$ cat config.mk
export PLATFORM = ihp-sg13g2
export DESIGN_NAME = operand_fetch_stage
export DESIGN_NICKNAME = d
export VERILOG_FILES = /design/src/rtl/pf1_pkg.sv /design/src/rtl/fwd_mux.sv /design/src/rtl/operand_fetch_stage.sv
export SDC_FILE = /design/constraint.sdc
export NUM_CORES = 1
export LEC_CHECK = 0
export BUFFER_PORTS_ARGS = -buffer_cell sg13g2_buf_2
export CAP_MARGIN = 0
export CELL_PAD_IN_SITES_DETAIL_PLACEMENT = 0
export CELL_PAD_IN_SITES_GLOBAL_PLACEMENT = 1
export CORE_MARGIN = 20
export CORE_UTILIZATION = 35
export CTS_BUF_LIST = sg13g2_buf_8
export CTS_CLUSTER_DIAMETER = 100
export DETAILED_ROUTE_END_ITERATION = 12
export PLACE_DENSITY_LB_ADDON = 0.1
export SLEW_MARGIN = 20
export SYNTH_ARGS = -nofsm -noshare
export SYNTH_HDL_FRONTEND = slang
export SYNTH_SLANG_ARGS = --single-unit
$ cat constraint.sdc
create_clock -name CLK -period 1.3 [get_ports CLK]
set_input_delay 0.13 -clock CLK [delete_from_list [all_inputs] [get_ports CLK]]
set_output_delay 0.13 -clock CLK [all_outputs]
set_load 0.05 [all_outputs]
$ cat src/rtl/pf1_pkg.sv
// Shared definitions for the operand fetch stage.
//   DATA_W / ADDR_W : default operand and register-index widths
//   ZERO_REG        : index of the hardwired-zero register
//   op_e            : ALU opcode carried on IN_OP/OUT_OP
//   occ_e           : occupancy of the ID/EX output register
package pf1_pkg;

  localparam int unsigned DATA_W = 32;
  localparam int unsigned ADDR_W = 5;

  localparam logic [ADDR_W-1:0] ZERO_REG = '0;

  typedef enum logic [3:0] {
    OP_ADD  = 4'd0,
    OP_SUB  = 4'd1,
    OP_AND  = 4'd2,
    OP_OR   = 4'd3,
    OP_XOR  = 4'd4,
    OP_SLL  = 4'd5,
    OP_SRL  = 4'd6,
    OP_SRA  = 4'd7,
    OP_SLT  = 4'd8,
    OP_SLTU = 4'd9,
    OP_LUI  = 4'd10
  } op_e;

  typedef enum logic {
    ST_EMPTY = 1'b0,
    ST_FULL  = 1'b1
  } occ_e;

endpackage

$ cat src/rtl/fwd_mux.sv
// Per-source bypass selector.
//   src_i      : register index being read
//   ex_en_i    : EX stage holds a forwardable (non-load) register write
//   ex_rd_i/ex_data_i, mem_*, wb_* : writer destinations and data
//   rf_data_i  : register file read data for src_i
//   fwd_o      : resolved operand (R0 > EX > MEM > WB > register file)
module fwd_mux
#(
  parameter int unsigned DATA_W = 32,
  parameter int unsigned ADDR_W = 5
) (
  input  logic [ADDR_W-1:0] src_i,
  input  logic              ex_en_i,
  input  logic [ADDR_W-1:0] ex_rd_i,
  input  logic [DATA_W-1:0] ex_data_i,
  input  logic              mem_we_i,
  input  logic [ADDR_W-1:0] mem_rd_i,
  input  logic [DATA_W-1:0] mem_data_i,
  input  logic              wb_we_i,
  input  logic [ADDR_W-1:0] wb_rd_i,
  input  logic [DATA_W-1:0] wb_data_i,
  input  logic [DATA_W-1:0] rf_data_i,
  output logic [DATA_W-1:0] fwd_o
);

  import pf1_pkg::*;

  always_comb begin
    fwd_o = rf_data_i;
    if (src_i == ADDR_W'(ZERO_REG)) begin
      fwd_o = '0;
    end else if (ex_en_i && (ex_rd_i == src_i)) begin
      fwd_o = ex_data_i;
    end else if (mem_we_i && (mem_rd_i == src_i)) begin
      fwd_o = mem_data_i;
    end else if (wb_we_i && (wb_rd_i == src_i)) begin
      fwd_o = wb_data_i;
    end
  end

endmodule

$ cat src/rtl/operand_fetch_stage.sv
// Decode-to-execute operand fetch stage.
//   CLK/RST_N                  : clock, async active-low reset
//   IN_*                       : decoded instruction with valid/ready handshake
//   RA/RB, PA/PB               : register file read address / data
//   EX_RESULT, MEM_*, WB_*     : bypass sources
//   FLUSH                      : squash the output register, refuse input
//   OUT_*                      : ID/EX register toward the ALU, valid/ready
//   STALL_CNT                  : saturating count of load-use stall cycles
module operand_fetch_stage
#(
  parameter int unsigned DATA_W = pf1_pkg::DATA_W,
  parameter int unsigned ADDR_W = pf1_pkg::ADDR_W,
  parameter int unsigned CNT_W  = 16
) (
  input  logic              CLK,
  input  logic              RST_N,
  input  logic              IN_VALID,
  output logic              IN_READY,
  input  logic [ADDR_W-1:0] IN_RA,
  input  logic [ADDR_W-1:0] IN_RB,
  input  logic [ADDR_W-1:0] IN_RD,
  input  logic [DATA_W-1:0] IN_IMM,
  input  logic              IN_USE_IMM,
  input  logic [3:0]        IN_OP,
  input  logic              IN_REG_WE,
  input  logic              IN_IS_LOAD,
  input  logic              IN_IS_STORE,
  output logic [ADDR_W-1:0] RA,
  output logic [ADDR_W-1:0] RB,
  input  logic [DATA_W-1:0] PA,
  input  logic [DATA_W-1:0] PB,
  input  logic [DATA_W-1:0] EX_RESULT,
  input  logic [ADDR_W-1:0] MEM_RD,
  input  logic              MEM_WE,
  input  logic [DATA_W-1:0] MEM_DATA,
  input  logic [ADDR_W-1:0] WB_RD,
  input  logic              WB_WE,
  input  logic [DATA_W-1:0] WB_DATA,
  input  logic              FLUSH,
  output logic              OUT_VALID,
  input  logic              OUT_READY,
  output logic [DATA_W-1:0] OUT_A,
  output logic [DATA_W-1:0] OUT_B,
  output logic [DATA_W-1:0] OUT_SD,
  output logic [ADDR_W-1:0] OUT_RD,
  output logic [3:0]        OUT_OP,
  output logic              OUT_REG_WE,
  output logic              OUT_IS_LOAD,
  output logic              OUT_IS_STORE,
  output logic [CNT_W-1:0]  STALL_CNT
);

  import pf1_pkg::*;

  occ_e              state_q, state_d;
  logic [DATA_W-1:0] a_q, b_q, sd_q;
  logic [ADDR_W-1:0] rd_q;
  op_e               op_q;
  logic              we_q, ld_q, st_q;
  logic [CNT_W-1:0]  cnt_q, cnt_d;

  logic              out_valid;
  logic              ex_en;
  logic              hazard;
  logic              accept;
  logic              load_en;
  logic [DATA_W-1:0] fwd_a, fwd_b;

  assign RA        = IN_RA;
  assign RB        = IN_RB;
  assign out_valid = (state_q == ST_FULL);

  // A load's EX_RESULT is only an address, so loads never forward from EX.
  assign ex_en = out_valid && we_q && !ld_q;

  fwd_mux #(.DATA_W(DATA_W), .ADDR_W(ADDR_W)) u_fwd_a (
    .src_i      (IN_RA),
    .ex_en_i    (ex_en),
    .ex_rd_i    (rd_q),
    .ex_data_i  (EX_RESULT),
    .mem_we_i   (MEM_WE),
    .mem_rd_i   (MEM_RD),
    .mem_data_i (MEM_DATA),
    .wb_we_i    (WB_WE),
    .wb_rd_i    (WB_RD),
    .wb_data_i  (WB_DATA),
    .rf_data_i  (PA),
    .fwd_o      (fwd_a)
  );

  fwd_mux #(.DATA_W(DATA_W), .ADDR_W(ADDR_W)) u_fwd_b (
    .src_i      (IN_RB),
    .ex_en_i    (ex_en),
    .ex_rd_i    (rd_q),
    .ex_data_i  (EX_RESULT),
    .mem_we_i   (MEM_WE),
    .mem_rd_i   (MEM_RD),
    .mem_data_i (MEM_DATA),
    .wb_we_i    (WB_WE),
    .wb_rd_i    (WB_RD),
    .wb_data_i  (WB_DATA),
    .rf_data_i  (PB),
    .fwd_o      (fwd_b)
  );

  // RB is checked even with an immediate operand: it may carry store data.
  always_comb begin
    hazard = out_valid && ld_q && (rd_q != ADDR_W'(ZERO_REG)) &&
             ((rd_q == IN_RA) || (rd_q == IN_RB));
  end

  assign IN_READY = (!out_valid || OUT_READY) && !hazard && !FLUSH;
  assign accept   = IN_VALID && IN_READY;

  always_comb begin
    state_d = state_q;
    load_en = 1'b0;
    if (FLUSH) begin
      state_d = ST_EMPTY;
    end else begin
      case (state_q)
        ST_EMPTY: begin
          if (accept) begin
            state_d = ST_FULL;
            load_en = 1'b1;
          end
        end
        ST_FULL: begin
          if (accept) begin
            load_en = 1'b1;
          end else if (OUT_READY) begin
            state_d = ST_EMPTY;
          end
        end
        default: state_d = ST_EMPTY;
      endcase
    end
  end

  always_comb begin
    cnt_d = cnt_q;
    if (IN_VALID && hazard && !FLUSH && (cnt_q != '1)) begin
      cnt_d = cnt_q + CNT_W'(1);
    end
  end

  always_ff @(posedge CLK or negedge RST_N) begin
    if (!RST_N) begin
      state_q <= ST_EMPTY;
      cnt_q   <= '0;
    end else begin
      state_q <= state_d;
      cnt_q   <= cnt_d;
    end
  end

  always_ff @(posedge CLK or negedge RST_N) begin
    if (!RST_N) begin
      a_q  <= '0;
      b_q  <= '0;
      sd_q <= '0;
      rd_q <= '0;
      op_q <= OP_ADD;
      we_q <= 1'b0;
      ld_q <= 1'b0;
      st_q <= 1'b0;
    end else if (load_en) begin
      a_q  <= fwd_a;
      b_q  <= IN_USE_IMM ? IN_IMM : fwd_b;
      sd_q <= fwd_b;
      rd_q <= IN_RD;
      op_q <= op_e'(IN_OP);
      we_q <= IN_REG_WE;
      ld_q <= IN_IS_LOAD;
      st_q <= IN_IS_STORE;
    end
  end

  assign OUT_VALID    = out_valid;
  assign OUT_A        = a_q;
  assign OUT_B        = b_q;
  assign OUT_SD       = sd_q;
  assign OUT_RD       = rd_q;
  assign OUT_OP       = op_q;
  assign OUT_REG_WE   = we_q;
  assign OUT_IS_LOAD  = ld_q;
  assign OUT_IS_STORE = st_q;
  assign STALL_CNT    = cnt_q;

endmodule

==> metrics.txt, run 1 <==
Mapped Cells=882; violated checks=fanout limit, setup timing; H-tree Lvls=5; unrepaired setup endpoints after global routing=yes; f_max=between 600 and 700 MHz; setup violators final=119; fraction of power consumed by combinational cells=a little under a quarter; proportion of netlist area held by the largest area contributor=a little over two fifths; IO Port Bufs=367; sum of buffers and inverters on the critical path=5; Sink Count=125; # DRC=0; worst slew margin relative to its limit=between 90 and 100%; worst-case vdd ir drop=slightly below 20 mV; hpwl dp=41100 µm; GRT Overall Usage=10.8%; number of buffers added by the clock tree synthesis step=49; worst skew pair latency=about 0.30 ns; Final period util=115%; final hold slack=about 0.027 ns; number of antenna violations at the first check in global routing=0; number of inserted diodes=0; post-synthesis simple-gate area fraction=17.4%; cells along the critical path=buf_2 -> nor4_2 -> nand2b_1 -> nand3_1 -> o21ai_1 -> buf_8 -> buf_16 -> nand2b_2 -> buf_8 -> buf_16 -> o21ai_1; fraction of the yosys area taken by sequential cells=between 40% and 50%; pin count of the biggest net entering global routing=17; Pint=between 9000 and 10000 µW; Root Buffer Master=sg13g2_buf_8; worst endpoint data arrival time=roughly 1.7 ns; shortest period the worst path allows=~1.5 ns; via count of the first global-routing pass=about 9k; First DRT Iteration DRCs=405; signed area change from the synthesized netlist to the final layout=58.7%; effective utilization at floorplan=between 30% and 40%; top cells by area, synth=sg13g2_dfrbpq_1 42%, sg13g2_mux2_1 17%, sg13g2_o21ai_1 8.1%, sg13g2_nand2_1 6.7%, sg13g2_a221oi_1 3.3%; share of the synthesized area in compound gates (AO/OA/AOI/OAI)=between 10% and 20%; floorplan die area=roughly 60000 µm²; total count of max-transition violations in the final report=0; Total Neg Setup Slack=-16.46 ns; switching pwr=about 3500 µW; Final Hold Vio Count=0; Tap Cells=0; most common cell after layout, fill and taps aside=sg13g2_buf_2; final antenna-violating net count=0; status=complete, but fails checks; leakage power=roughly 1.3 µW; power density over the cells=around 580 nW/µm²; switch share=between 20% and 30%; slowest stage cell, crit path=sg13g2_dfrbpq_2; Inst Count DP=roughly 1.4k; main combinational cell family by area after synthesis=multiplexers; crit path max fanout=8; number of standard-cell rows in the floorplan=53; wire length of the first global-routing pass=just over 70000 µm; Top Ports=368; number of optimization iterations in the first detailed-route pass=4; yosys synthesis warning count=1; multiplexer area fraction after synthesis=about 17%; clock tree from TritonCTS=done; total number of vias=8471; reported max-cap violation count=0; average cell area after synthesis=between 15 and 20 µm²; pins over their fanout limit=1; post-synth cell types=32; skew final=just under 0.005 ns; final weighted congestion in routability-driven placement=0.603; cell accounting for the most synthesized area=sg13g2_dfrbpq_1; die boundary height=244 µm; crit path launch type=flip-flop; final layout net count=around 1.7k; portion of total power attributed to the clock network=30.9%; Crit path required time=roughly 1.5 ns; most frequent cells in the layout=420 x sg13g2_buf_2, 140 x sg13g2_mux2_1, 130 x sg13g2_o21ai_1; family with the most delay on the worst path=buffers and inverters; vias per cell=about 5.7; overflow left after global routing=0; Max Buffers Root-to-Sink=3; Setup Crit Path Kind=reg2reg; transition time at the pin with the least slew margin=0.249 ns; min setup slack post-route=-0.198 ns; clk slew on worst S/H paths=about 0.030 ns; number of nets in the synthesized netlist=approximately 1.1k; class of the tightest hold or removal check=in2reg; final cell count without fillers=around 1.5k; xor and xnor fraction of the mapped netlist area=under 10%; Worst path max stage delay=about 0.21 ns; share of cells above drive strength 1=between 40 and 50%; register share of total power=45.2%; wire length per cell=approximately 34 µm; category of the worst setup path capture point=flip-flop; core utilization of the finished layout=56.8%; chip width=244 µm; number of flip-flops and latches in the synthesized netlist=approximately 130; Cell Area, Synth=14600 µm²; Core Area=40900 µm²; routed wire length=50300 µm
-- logic make-up (layout without fill, tap and decap cells) --
kind of cell	Yosys count	after routing
AOI/OAI and AO/OA	168	168
xor gates and xnor gates	44	44
buffers and inverters	124	734
DFF	125	125
muxes	140	140
and+or+nand+nor	281	281
-- registers in the layout (all words and copies together) (netlist names) --
register	cells
OUT_SD	32
OUT_IS_LOAD	1
OUT_RD	5
OUT_VALID	1
OUT_REG_WE	1
OUT_A	32
OUT_B	32
OUT_OP	4
STALL_CNT	16
OUT_IS_STORE	1
-- path summary, 6_finish.rpt --
kind                                        startpoint                      end  slack [ns]  depth (start not counted)
worst max-delay path             OUT_RD[0]$_DFFE_PN0P_    OUT_A[24]$_DFFE_PN0P_       -0.20                         11
worst min-delay path                        IN_IS_LOAD  OUT_IS_LOAD$_DFFE_PN0P_        0.03                          2
worst max register to register   OUT_RD[0]$_DFFE_PN0P_    OUT_A[24]$_DFFE_PN0P_       -0.20                         11
worst min register to register  OUT_SD[12]$_DFFE_PN0P_   OUT_SD[12]$_DFFE_PN0P_        0.28                          2
max in group asynchronous                        RST_N    OUT_OP[3]$_DFFE_PN0P_        0.77                          4
min in group asynchronous                        RST_N    OUT_A[14]$_DFFE_PN0P_        0.13                          1
-- per-stage QoR --
stage	worst slack (ns)	area, µm²	power [µW]
6_report	-0.198	23200	13500
5_1_grt	-0.285	23200	14000
4_1_cts	-0.189	22900	13500
3_5_place_dp	-0.426	20100	9090
3_3_place_gp	-0.318	20100	9080
2_1_floorplan	-0.0701	15000	7840
-- area by class of cell --
class | instances | area (µm²)
inverters | 36 | 196
repair buffers | 642 | 8050
clock inverters | 7 | 38.1
flip-flops and latches | 125 | 6140
multi-input cells | 633 | 7630
fillers | 2320 | 17700
clock buffers | 49 | 1160
-- synth_stat cells --
cell type,n
sg13g2_or3_1,1
sg13g2_nand3_1,5
sg13g2_buf_4,12
sg13g2_and2_1,35
sg13g2_buf_2,45
sg13g2_or2_1,2
sg13g2_nand2_1,134
sg13g2_nand2b_2,1
sg13g2_a221oi_1,33
sg13g2_o21ai_1,130
sg13g2_nor4_2,4
sg13g2_nand3b_1,32
sg13g2_nor3_1,34
sg13g2_a21oi_1,2
sg13g2_xor2_1,29
sg13g2_nor4_1,8
sg13g2_mux2_1,140
sg13g2_and3_1,2
sg13g2_nand2b_1,4
sg13g2_and4_1,3
sg13g2_nand4_1,4
sg13g2_or4_2,1
sg13g2_nor3_2,2
sg13g2_a21o_1,2
sg13g2_xnor2_1,15
sg13g2_inv_1,36
sg13g2_dfrbpq_1,125
sg13g2_buf_8,4
sg13g2_buf_1,27
sg13g2_nor2_1,6
sg13g2_a22oi_1,1
sg13g2_nor2b_1,3
-- power groups by stage --
stage	Clock [µW]	Sequential, µW	Combinational, µW
floorplan	0	6970	873
global placement	0	6110	2960
detailed placement	0	6110	2980
CTS	4220	6090	3190
global route	4420	6130	3430
finish	4160	6090	3230
-- what timing repair did --
action / 4_1_cts / 5_1_grt
endpoints found under the setup margin: 111 / 125
resized for setup: 126 / 33
pin swaps: 32 / 29
hold buffers: 6 / 4
setup buffers: 24 / 16
hold endpoints to repair: 6 / 4
-- per-layer routing --
layer   global-route usage, %  up-vias  part of all wire, %  wire [µm]
Metal5                      0        -                0.082         41
Metal2                   25.3     3963                   51      25800
Metal3                   18.6      120                   47      23800
Metal1                      -     4386                    -          -
Metal4                      0        2                  1.3        660
No activity file was read; power rests on OpenSTA's default activity.
==> run 2: changes to the inputs <==
--- a/config.mk
+++ b/config.mk
@@ -5,12 +5,13 @@
 export SDC_FILE = /design/constraint.sdc
 export NUM_CORES = 1
 export LEC_CHECK = 0
+export ABC_AREA = 1
 export BUFFER_PORTS_ARGS = -buffer_cell sg13g2_buf_2
 export CAP_MARGIN = 0
 export CELL_PAD_IN_SITES_DETAIL_PLACEMENT = 0
 export CELL_PAD_IN_SITES_GLOBAL_PLACEMENT = 1
 export CORE_MARGIN = 20
-export CORE_UTILIZATION = 35
+export CORE_UTILIZATION = 34
 export CTS_BUF_LIST = sg13g2_buf_8
 export CTS_CLUSTER_DIAMETER = 100
 export DETAILED_ROUTE_END_ITERATION = 12
==> run 2 against run 1 <==
Against the previous run:
- the run still ends with fanout limit, setup timing unresolved
- total power down 0.51%
- register-to-register slack about the same
- die area up 2.5%
- critical path type unchanged
==> metrics.txt, run 2 <==
status=complete, but fails checks; violated checks=fanout limit, setup timing; class of the tightest hold or removal check=in2reg; register share of total power=45.1%; overall power consumption=between 10000 and 15000 µW; IO Port Bufs=~370; share of the synthesized area in compound gates (AO/OA/AOI/OAI)=22.4%; clock tree from TritonCTS=done; wire length of the first global-routing pass=roughly 77000 µm; hpwl dp=between 40000 and 50000 µm; cell count of the worst reg-to-reg path=13; Metal2 Wirelength=between 20000 and 30000 µm; switch share=between 20% and 30%; GRT Overall Usage=11.2%; fraction of the yosys area taken by sequential cells=between 40% and 50%; worst setup slack after placement=-0.386 ns; worst-case vdd ir drop=~34 mV; Cell Area, Synth=approximately 15000 µm²; f_max=approximately 670 MHz; capturing point of the worst reg2reg path=OUT_A[31]$_DFFE_PN0P_; First DRT Iteration DRCs=512; Setup crit start=OUT_RD[2]$_DFFE_PN0P_; Max Buffers Root-to-Sink=3; power density over the cells=roughly 560 nW/µm²; proportion of netlist area held by the largest area contributor=about two fifths; yosys synthesis warning count=1; Final Hold Vio Count=0; placed standard-cell area=about 21000 µm²; Mapped Cells=approximately 1.1k; skew final=~0.0067 ns; vias per cell=roughly 5.6; routed wire length on Metal4=roughly 1000 µm; slowest stage cell, crit path=sg13g2_dfrbpq_2; H-tree Lvls=5; pin count of the biggest net entering global routing=17; finished layout cell area=around 24000 µm²; number of inserted diodes=0; Root Buffer Master=sg13g2_buf_8; ranking of synthesized cells by instance count=226 x sg13g2_a21oi_1, 174 x sg13g2_inv_1, 139 x sg13g2_nand2_1, 125 x sg13g2_dfrbpq_1, 107 x sg13g2_nand3_1; crit path launch type=flip-flop; Post-synth top flop=sg13g2_dfrbpq_1; Tap Cells=0; unrepaired setup endpoints after global routing=yes; number of flip-flops and latches in the synthesized netlist=~130; setup slack of the worst register-to-register path=-0.19 ns; shortest period the worst path allows=between 1 and 1.5 ns; floorplan die area=between 60000 and 70000 µm²; xor and xnor fraction of the mapped netlist area=about 2.1%; cells along the critical path=xor2_1 -> nor4_2 -> nand4_1 -> buf_1 -> nand2_2 -> a21oi_2 -> nand2_2 -> buf_16 -> inv_16 -> buf_4 -> buf_8 -> buf_1 -> o21ai_1; Setup Crit Path Kind=reg2reg; number of buffers added by the clock tree synthesis step=49; wire length per cell=a little over 30 µm; effective utilization at floorplan=between 30% and 40%; total count of max-transition violations in the final report=0; cell accounting for the most synthesized area=sg13g2_dfrbpq_1; Crit path required time=~1.5 ns; number of antenna violations at the first check in global routing=0; number of optimization iterations in the first detailed-route pass=5; chip width=247 µm; overflow left after global routing=0; worst skew pair latency=about 0.30 ns; fraction of power consumed by combinational cells=between 20% and 30%; clk slew on worst S/H paths=roughly 0.020 ns; top cells by area, synth=sg13g2_dfrbpq_1 42%, sg13g2_a21oi_1 14%, sg13g2_nand2_1 6.9%, sg13g2_nand3_1 6.6%, sg13g2_inv_1 6.5%; category of the worst setup path capture point=flip-flop; crit path capture=OUT_A[31]$_DFFE_PN0P_; Core Area=about 42000 µm²; post-synthesis simple-gate area fraction=between 10% and 20%; worst endpoint data arrival time=about 1.7 ns; Pint=9790 µW; routed wire length=between 50000 and 60000 µm; Metal3 routed wirelength=24500 µm; Top Ports=368; count leader, synth=sg13g2_a21oi_1; switching pwr=~3600 µW; min setup slack post-route=-0.187 ns; main combinational cell family by area after synthesis=compound AO/OA/AOI/OAI gates; portion of total power attributed to the clock network=a little under a third; signed area change from the synthesized netlist to the final layout=64.6%; Sink Count=about 130; crit path max fanout=8; Worst path max stage delay=0.20 ns; # DRC=0; average cell area after synthesis=between 10 and 15 µm²; final antenna-violating net count=0; pins over their fanout limit=1; transition time at the pin with the least slew margin=roughly 0.25 ns; share of cells above drive strength 1=42.6%; most common cell after layout, fill and taps aside=sg13g2_buf_2; startpoint of the most critical register-to-register path=OUT_RD[2]$_DFFE_PN0P_; leakage power=1.33 µW; die boundary height=approximately 250 µm; multiplexer area fraction after synthesis=slightly below 2%; post-synth cell types=28; via count of the first global-routing pass=approximately 10k; setup violators final=~130; number of standard-cell rows in the floorplan=54; number of nets in the synthesized netlist=1373; total number of vias=9803; reported max-cap violation count=0; final weighted congestion in routability-driven placement=0.599; worst slew margin relative to its limit=between 90% and 100%; most frequent cells in the layout=403 x sg13g2_buf_2, 174 x sg13g2_inv_1, 132 x sg13g2_a21oi_1; Final period util=114%; final layout net count=roughly 2.0k
==> run 2: per-layer routing <==
layer | vias up | global-route usage (%) | part of all wire, %
Metal1 | 5108 | - | -
Metal2 | 4519 | 26.8 | 52
Metal3 | 170 | 18.8 | 46
Metal4 | 6 | 0.192 | 1.9
Metal5 | - | 0 | 0.041
==> run 2: how the worst min path moves through the flow <==
stage	startpoint	endpoint	slack, ns	cells after the start
2_1_floorplan	FLUSH	OUT_VALID$_DFF_PN0_	0.18	1
3_3_place_gp	FLUSH	OUT_VALID$_DFF_PN0_	0.26	2
3_5_place_dp	FLUSH	OUT_VALID$_DFF_PN0_	0.26	2
4_1_cts	IN_RD[2]	OUT_RD[2]$_DFFE_PN0P_	0.0002	2
5_1_grt	IN_OP[0]	OUT_OP[0]$_DFFE_PN0P_	-0.006	2
6_report	IN_OP[0]	OUT_OP[0]$_DFFE_PN0P_	0.03	2
==> run 2: power by group through the flow <==
stage                     clock network, µW  logic [µW]  registers, µW
after floorplan                           0         845           6960
after global placement                    0        2940           6080
after detailed placement                  0        2950           6080
after CTS                              4220        3100           6050
after global routing                   4410        3380           6090
final                                  4180        3180           6050
==> run 2: timing repair <==
action,4_1_cts,5_1_grt
hold endpoints to repair,8,3
setup endpoints to repair,124,126
pin swaps,78,59
hold buffers,8,3
setup buffers,13,16
resized for setup,105,112
==> run 2: through the flow <==
stage                     hold slack (ns)  util (%)  setup TNS [ns]  std cells
after floorplan                     0.180         -          -15.72       1141
after global placement              0.261      48.9          -23.65       1669
after detailed placement            0.265      48.9          -27.27       1670
after CTS                        0.000232      54.5          -12.49       1744
after global routing             -0.00578      57.0          -28.18       1760
final                              0.0260      57.0          -15.41       1760
==> run 2: final cells by class <==
| class | count | area (µm²) |
|---|---|---|
| repair buffers | 659 | 8250 |
| fillers | 2454 | 18200 |
| multi-input cells | 747 | 7500 |
| inverters | 176 | 1000 |
| clock inverters | 4 | 21.8 |
| clock buffers | 49 | 1160 |
| flip-flops and latches | 125 | 6140 |
==> run 2: critical path, delay by kind of cell (launching register included) <==
kind / cells / cell delay (ns)
AOI/OAI and AO/OA: 2 / 0.17
and+or+nand+nor: 4 / 0.38
xor gates and xnor gates: 1 / 0.12
DFF: 1 / 0.20
buffers and inverters: 6 / 0.48
==> run 2: cell families after synthesis <==
kind of cell / Yosys count
buf+inv: 269
simple gates: 355
compound gates: 355
mux: 16
xor+xnor: 21
flops: 125
